**src/rtl/elevator_ctrl_param.sv**
```systemverilog
`default_nettype none
// =====================================================================
// elevator_ctrl_param : N-floor collective (SCAN) elevator car controller
// Revision: 1.0
// =====================================================================
module elevator_ctrl_param #(
  parameter int FLOORS = 4,
  parameter int DOOR_W = 4,
  parameter int TRAVEL = 2,
  parameter int DWELL  = 3,
  localparam int FW    = $clog2(FLOORS)
) (
  input  logic              CLK,
  input  logic              RST,
  input  logic [FLOORS-1:0] Req,
  output logic [FLOORS-1:0] Pending,
  output logic [FW-1:0]     CurFlr,
  output logic              Dir,
  output logic              MotorEn,
  output logic [DOOR_W-1:0] DoorAnim,
  output logic              flrChg,
  output logic              Idle
);

  localparam int c_PW  = $clog2(DOOR_W + 1);
  localparam int c_TW  = (TRAVEL > 1) ? $clog2(TRAVEL) : 1;
  localparam int c_DWW = (DWELL > 1) ? $clog2(DWELL) : 1;
  localparam logic [c_PW-1:0]  c_DOOR_FULL   = c_PW'(DOOR_W);
  localparam logic [c_TW-1:0]  c_TRAVEL_LAST = c_TW'(TRAVEL - 1);
  localparam logic [c_DWW-1:0] c_DWELL_LD    = c_DWW'(DWELL - 1);

  typedef enum logic [2:0] {
    S_IDLE    = 3'd0,
    S_CLOSING = 3'd1,
    S_MOVING  = 3'd2,
    S_ARRIVED = 3'd3,
    S_OPENING = 3'd4,
    S_OPEN    = 3'd5
  } state_t;

  state_t             r_state;
  logic [FW-1:0]      r_flr;
  logic               r_dir;
  logic [FLOORS-1:0]  r_pend;
  logic [c_PW-1:0]    r_door;
  logic [c_TW-1:0]    r_travel;
  logic [c_DWW-1:0]   r_dwell;
  logic               r_flrchg;

  logic               w_above;
  logic               w_below;
  logic               w_here;
  logic               w_ahead;
  logic               w_behind;
  logic [FLOORS-1:0]  w_clr;

  always_comb begin
    w_above = 1'b0;
    w_below = 1'b0;
    for (int i = 0; i < FLOORS; i++) begin
      if (FW'(i) > r_flr) w_above = w_above | r_pend[i];
      if (FW'(i) < r_flr) w_below = w_below | r_pend[i];
    end
  end

  assign w_here   = r_pend[r_flr];
  assign w_ahead  = r_dir ? w_above : w_below;
  assign w_behind = r_dir ? w_below : w_above;
  // The call at the current floor is served while the door is opening or open.
  assign w_clr    = (r_state == S_OPENING || r_state == S_OPEN) ?
                    (FLOORS'(1) << r_flr) : '0;

  always_ff @(posedge CLK) begin
    if (RST) begin
      r_state  <= S_IDLE;
      r_flr    <= '0;
      r_dir    <= 1'b1;
      r_pend   <= '0;
      r_door   <= '0;
      r_travel <= '0;
      r_dwell  <= '0;
      r_flrchg <= 1'b0;
    end else begin
      r_pend   <= (r_pend | Req) & ~w_clr;
      r_flrchg <= 1'b0;
      case (r_state)
        S_IDLE: begin
          r_door <= '0;
          if (w_here) begin
            r_state <= S_OPEN;
            r_dwell <= c_DWELL_LD;
          end else if (w_above) begin
            r_dir   <= 1'b1;
            r_state <= S_CLOSING;
          end else if (w_below) begin
            r_dir   <= 1'b0;
            r_state <= S_CLOSING;
          end
        end
        S_CLOSING: begin
          if (w_here) begin
            r_state <= S_OPENING;
          end else if (r_door == c_DOOR_FULL) begin
            r_state  <= S_MOVING;
            r_travel <= '0;
          end else begin
            r_door <= r_door + c_PW'(1);
          end
        end
        S_MOVING: begin
          if (r_travel == c_TRAVEL_LAST) begin
            r_flr    <= r_dir ? (r_flr + FW'(1)) : (r_flr - FW'(1));
            r_flrchg <= 1'b1;
            r_state  <= S_ARRIVED;
          end else begin
            r_travel <= r_travel + c_TW'(1);
          end
        end
        S_ARRIVED: begin
          if (w_here) begin
            r_state <= S_OPENING;
          end else if (w_ahead) begin
            r_state  <= S_MOVING;
            r_travel <= '0;
          end else if (w_behind) begin
            r_dir    <= ~r_dir;
            r_state  <= S_MOVING;
            r_travel <= '0;
          end else begin
            r_state <= S_OPENING;
          end
        end
        S_OPENING: begin
          if (r_door == '0) begin
            r_state <= S_OPEN;
            r_dwell <= c_DWELL_LD;
          end else begin
            r_door <= r_door - c_PW'(1);
          end
        end
        S_OPEN: begin
          r_door <= '0;
          if (Req[r_flr]) begin
            r_dwell <= c_DWELL_LD;
          end else if (r_dwell == '0) begin
            if (w_above || w_below) begin
              if (!w_ahead) r_dir <= ~r_dir;
              r_state <= S_CLOSING;
            end else begin
              r_state <= S_IDLE;
            end
          end else begin
            r_dwell <= r_dwell - c_DWW'(1);
          end
        end
        default: begin
          r_state <= S_IDLE;
          r_door  <= '0;
        end
      endcase
    end
  end

  // Thermometer: the top r_door bits are set.
  always_comb begin
    DoorAnim = '0;
    for (int i = 0; i < DOOR_W; i++)
      DoorAnim[i] = (c_PW'(DOOR_W - 1 - i) < r_door);
  end

  assign Pending = r_pend;
  assign CurFlr  = r_flr;
  assign Dir     = r_dir;
  assign MotorEn = (r_state == S_MOVING);
  assign Idle    = (r_state == S_IDLE);
  assign flrChg  = r_flrchg;

endmodule
`default_nettype wire

```
**config.mk**
```make
export PLATFORM = ihp-sg13g2
export DESIGN_NAME = elevator_ctrl_param
export DESIGN_NICKNAME = d
export VERILOG_FILES = /design/src/rtl/elevator_ctrl_param.sv
export SDC_FILE = /design/constraint.sdc
export NUM_CORES = 1
export LEC_CHECK = 0
export BUFFER_PORTS_ARGS = -buffer_cell sg13g2_buf_1
export CAP_MARGIN = 20
export CORE_MARGIN = 22
export CORE_UTILIZATION = 57
export DETAILED_ROUTE_END_ITERATION = 6
export GPL_ROUTABILITY_DRIVEN = 0
export GPL_TIMING_DRIVEN = 0
export MAX_ROUTING_LAYER = Metal4
export PLACE_DENSITY = 0.8
export SYNTH_ARGS = -nofsm -noshare
export SYNTH_HDL_FRONTEND = slang
export SYNTH_SLANG_ARGS = --single-unit
```
**constraint.sdc**
```tcl
create_clock -name CLK -period 1.6 [get_ports CLK]
set_input_delay 0 -clock CLK [delete_from_list [all_inputs] [get_ports CLK]]
set_output_delay 0 -clock CLK [all_outputs]
set_load 0.01 [all_outputs]
```
==> impl_metrics.json, run 1 <==
{
  "ys.warnings.count": 1,
  "die_h_um": 107,
  "crit_fanout": 8,
  "grt_usage": 0.0822,
  "crit_type": "reg2reg",
  "setup_ws_ps": 135,
  "ys_seq_area_frac": 0.367,
  "firstDrtPassIters": 4,
  "finalNetCount": 214,
  "utilization": 0.691,
  "max_freq_ghz": 0.682,
  "fillers": 199,
  "vias": 1275,
  "cts_htree_levels": 2,
  "multi_input_area_um2": 1250,
  "area_growth_pct": 15.8,
  "synthTopCellsByArea": "dfrbpq_1 (37%), o21ai_1 (6.0%), nor2_1 (5.8%)",
  "synth_flop_cell": "dfrbpq_1",
  "clockRootBuffer": "buf_2",
  "holdWs_ps": 18.8,
  "port_buffers": 19,
  "routed.top_layer": "Metal4",
  "cp_slowest_cell": "a221oi_1",
  "drive_gt1_frac": 0.0718,
  "dp_hpwl_mm": 3.50,
  "cp.required_ps": 1680,
  "finalHoldViolations": 0,
  "ioPinCount": 20,
  "maxCapViolations": 0,
  "overflow": 0,
  "cts_setup_buffers": 0,
  "metal2Wirelength_mm": 2.41,
  "hp-class": "in2reg",
  "synth_most_common_cell": "nor2_1",
  "grt_pass1_vias": 1218,
  "yosys.area.top_type_share": 0.367,
  "crit_path_cell_trace": "buf_4 > buf_1 > mux4_1 > nand2b_2 > a221oi_1 > nand2b_1 > a22oi_1 > nor2_1",
  "metal3WireLength_mm": 1.71,
  "synth_common_cells": "nor2_1 (18), dfrbpq_1 (17), o21ai_1 (15), a21oi_1 (13), nand2_1 (12)",
  "fin_crit_ps": 1470,
  "grt_start_max_net_pins": 9,
  "max_stage_delay_ps": 270,
  "viasPerCell": 6.10,
  "setup_viol": 0,
  "maxSlewViolCount": 0,
  "clock-sinks": 17,
  "crit_arrival_ps": 1540,
  "powerDensity_nw_per_um2": 521,
  "tap-cell-count": 0,
  "numCtsBuffers": 5,
  "die_area_um2": 11500,
  "synth_area_um2": 2270,
  "ir_drop_mv": 6.48,
  "syn_avg_cell_area_um2": 14.2,
  "drv_fanout": 0,
  "rows": 16,
  "antenna_found_initial": 0,
  "drc": 0,
  "cts_buffer_depth": 2,
  "cts_tree": "done",
  "num_antenna_cells": 0,
  "outcome": "finished, final reports clean",
  "grt_pass1_wl_mm": 7.16,
  "synthCells": 160,
  "setup_tns_ps": 0,
  "yosys.area.top_type": "dfrbpq_1",
  "drt_iter0_markers": 138,
  "wl_metal4_um": 260,
  "cts_resized": 0,
  "wirelength_mm": 4.39,
  "die_w_um": 107,
  "core_um2": 3800,
  "tightestPinTransition_ps": 259,
  "initial_utilization": 0.596,
  "p_leak_nw": 84.0,
  "post_drt_wl_per_cell_um": 21.0,
  "clock-skew-final_ps": 3.48,
  "clock_latency_ps": 190,
  "cts.clk_slew.worst_paths_ps": 60,
  "cts_hold_buf": 0,
  "seqCellArea_um2": 833,
  "worstSetupStartpointType": "flop",
  "rsz0062_at_grt": "no",
  "crit_path_end_kind": "flop",
  "ant_nets": 0,
  "slew_headroom": 0.897,
  "dp_slack_ps": 168,
  "regToRegSetupSlack_ps": 130,
  "post-route-period-util": 0.916,
  "yosysUniqueCellTypes": 34,
  "ys_seq_elements": 17
}
-- placed cells by master (no fill, tap or decap), drive strengths merged, types with 2 or more instances in the layout --
cell / instances
a21o: 3
a21oi: 14
a221oi: 4
a22oi: 4
and2: 4
buf: 41
dfrbpq: 17
inv: 12
mux4: 2
nand2: 12
nand2b: 8
nand3: 5
nand3b: 2
nor2: 18
nor2b: 8
nor3: 5
nor4: 4
o21ai: 15
or2: 4
or3: 2
or4: 2
tiehi: 17
xnor2: 2
-- area by class of cell --
cell class / count / share of cell area
Tie cell: 17 / 0.0470
Multi-Input combinational cell: 122 / 0.475
Clock inverter: 3 / 0.00622
Inverter: 9 / 0.0186
Timing Repair Buffer: 25 / 0.0691
Sequential cell: 17 / 0.317
Buffer: 11 / 0.0497
Clock buffer: 5 / 0.0173
-- layer usage --
layer	global-route usage	vias to the layer above
Metal5	-	-
Metal2	0.168	572
Metal4	0.00265	0
Metal3	0.0777	57
Metal1	-	646
-- sequential cells by signal (all words and copies together) (netlist names) --
name      flops
Pending       4
r_door        3
r_state       3
CurFlr        2
r_dwell       2
Dir           1
flrChg        1
r_travel      1
-- metrics by stage --
stage          std cells  area, um2  power (W)
2_1_floorplan        176       2380    0.00107
3_3_place_gp         195       2520    0.00118
3_5_place_dp         201       2570    0.00121
4_1_cts              209       2630    0.00137
5_1_grt              209       2630    0.00145
6_report             209       2630    0.00137
-- kinds of logic after synthesis --
logic type             count (synthesis)  synth area share
AO/OA/AOI/OAI                         40             0.180
XOR/XNOR                               3            0.0192
multiplexers                           3            0.0416
other                                  1           0.00320
buffers and inverters                 20            0.0792
flip-flops                            17             0.367
AND/OR/NAND/NOR                       76             0.310
-- worst max-delay path, delay by kind of cell, from the launching register on --
family / cells / cell delay, ps
DFF: 1 / 230
AOI/OAI and AO/OA: 2 / 370
buffers and inverters: 2 / 300
and+or+nand+nor: 3 / 220
muxes: 1 / 240
-- where the power goes --
group / switching, W / internal (W)
sequential: 0.0000381 / 0.000656
combinational: 0.000297 / 0.000213
clock: 0.0000958 / 0.0000676
total: 0.000431 / 0.000937
-- final timing paths --
check,start,end,cells past startpoint
max,CurFlr[1],r_dwell[1],8
min,Req[3],Pending[3],3
max reg2reg,CurFlr[1],r_dwell[1],8
min reg2reg,r_dwell[1],r_dwell[1],2
No activity file was read; power rests on OpenSTA's default activity.
==> inputs of run 2 (changes only) <==
--- a/config.mk
+++ b/config.mk
@@ -8,12 +8,14 @@
 export BUFFER_PORTS_ARGS = -buffer_cell sg13g2_buf_1
 export CAP_MARGIN = 20
 export CORE_MARGIN = 22
-export CORE_UTILIZATION = 57
+export CORE_UTILIZATION = 35
+export CTS_BUF_LIST = sg13g2_buf_4
 export DETAILED_ROUTE_END_ITERATION = 6
 export GPL_ROUTABILITY_DRIVEN = 0
 export GPL_TIMING_DRIVEN = 0
 export MAX_ROUTING_LAYER = Metal4
-export PLACE_DENSITY = 0.8
+export PLACE_DENSITY = 0.53
+export SKIP_CTS_REPAIR_TIMING = 1
 export SYNTH_ARGS = -nofsm -noshare
 export SYNTH_HDL_FRONTEND = slang
 export SYNTH_SLANG_ARGS = --single-unit
==> run 2 against run 1 <==
Net effect: utilization down 27 points; routed wire length increased by 5.0%; via count fell by 4.1%; critical path depth unchanged; critical endpoint unchanged; sequential share of layout area shrank 0.33 points; hold slack better by 3.3 ps; final area is 1.0% higher; power up 5.2%; global-route usage down 2.2 points.
==> impl_metrics.json, run 2 (synthesis gave the netlist of run 1 again) <==
{
  "outcome": "finished, final reports clean",
  "crit_arrival_ps": 1500,
  "numCtsBuffers": 5,
  "cp.required_ps": 1670,
  "drt_iter0_markers": 42,
  "grt_usage": 0.0598,
  "layout_commonest_cell": "buf_1",
  "grt_start_max_net_pins": 9,
  "num_antenna_cells": 0,
  "maxCapViolations": 0,
  "placed_cells": 201,
  "die_area_um2": 15500,
  "rsz0062_at_grt": "no",
  "cts_htree_levels": 2,
  "finalNonFillerCells": 209,
  "clock-sinks": 17,
  "dp_hpwl_mm": 3.68,
  "max_freq_ghz": 0.697,
  "largest_reg_flops": 4,
  "hp-class": "in2reg",
  "clock-skew-final_ps": 4.69,
  "core_um2": 6360,
  "tap-cell-count": 0,
  "powerDensity_nw_per_um2": 542,
  "clock_latency_ps": 190,
  "ant_nets": 0,
  "regToRegSetupSlack_ps": 170,
  "rr_worst_depth": 8,
  "fin_crit_ps": 1430,
  "hold_depth": 3,
  "grt_pass1_vias": 1223,
  "cts_tree": "done",
  "cts_buffer_depth": 2,
  "tightestPinTransition_ps": 268,
  "holdWs_ps": 22.1,
  "viasPerCell": 5.85,
  "p_leak_nw": 235,
  "rows": 21,
  "cts.clk_slew.worst_paths_ps": 40,
  "finalNetCount": 214,
  "metal3WireLength_mm": 1.94,
  "mostFrequentLayoutCells": "buf_1 (31), nor2_1 (18), dfrbpq_1 (17), tiehi (17), o21ai_1 (15)",
  "firstDrtPassIters": 4,
  "setup_tns_ps": 0,
  "die_h_um": 125,
  "post_drt_wl_per_cell_um": 22.0,
  "area_growth_pct": 17.0,
  "ioPinCount": 20,
  "ir_drop_mv": 7.97,
  "port_buffers": 19,
  "crit_fanout": 8,
  "setup_viol": 0,
  "drv_fanout": 0,
  "crit_path_end_kind": "flop",
  "slew_headroom": 0.893,
  "die_w_um": 125,
  "wl_metal4_um": 131,
  "antenna_found_initial": 0,
  "metal2Wirelength_mm": 2.54,
  "clockRootBuffer": "buf_4",
  "grt_pass1_wl_mm": 7.50,
  "drive_gt1_frac": 0.0718,
  "wirelength_mm": 4.60,
  "post-route-period-util": 0.897,
  "worstSetupStartpointType": "flop",
  "overflow": 0,
  "crit_type": "reg2reg",
  "maxSlewViolCount": 0,
  "vias": 1223,
  "drc": 0,
  "initial_utilization": 0.356,
  "finalHoldViolations": 0
}
-- run 2: cell types whose count changed in the layout (fill, tap and decap cells not counted) --
| cell | before | now |
|---|---|---|
| buf_2 | 8 | 3 |
| buf_4 | 1 | 6 |
-- run 2: layout make-up --
class	instances	area, um2
fill	434	3710
multi-input combinational	122	1250
sequential	17	833
timing repair buffer	25	181
buffer	11	131
tie	17	123
clock buffer	5	72.6
inverter	9	49.0
clock inverter	3	16.3
-- run 2: worst max-delay path, cell delays in order (launching register included) --
cell and delay [ps]:
dfrbpq_1 220, buf_4 120, buf_1 170, mux4_1 250
nand2b_2 70, a221oi_1 250, nand2b_1 100, a22oi_1 90
nor2_1 40
-- run 2: stage by stage --
stage                     worst slack, ps  cell area, um2  total power, W   util
after floorplan                       397            2380         0.00107      -
after global placement                311            2520         0.00120  0.396
after detailed placement              170            2570         0.00122  0.403
after CTS                             147            2650         0.00145  0.417
after global routing                 6.29            2650         0.00153  0.417
final                                 165            2650         0.00144  0.417
-- run 2: power by group --
group          total (W)  internal (W)  switching, W
logic           0.000514      0.000213      0.000302
clock network   0.000226      0.000120      0.000105
registers       0.000699      0.000659     0.0000398
total            0.00144      0.000992      0.000447
-- run 2: metal layers --
| metal | part of all wire | GRT usage |
|---|---|---|
| Metal2 | 0.55 | 0.115 |
| Metal3 | 0.42 | 0.0630 |
| Metal4 | 0.028 | 0 |
| Metal5 | 0 | - |
-- run 2: final timing paths --
check	startpoint	end
hold reg to reg	r_dwell[1]	r_dwell[1]
setup / recovery	CurFlr[1]	r_dwell[1]
hold / removal	Req[3]	Pending[3]
setup reg to reg	CurFlr[1]	r_dwell[1]
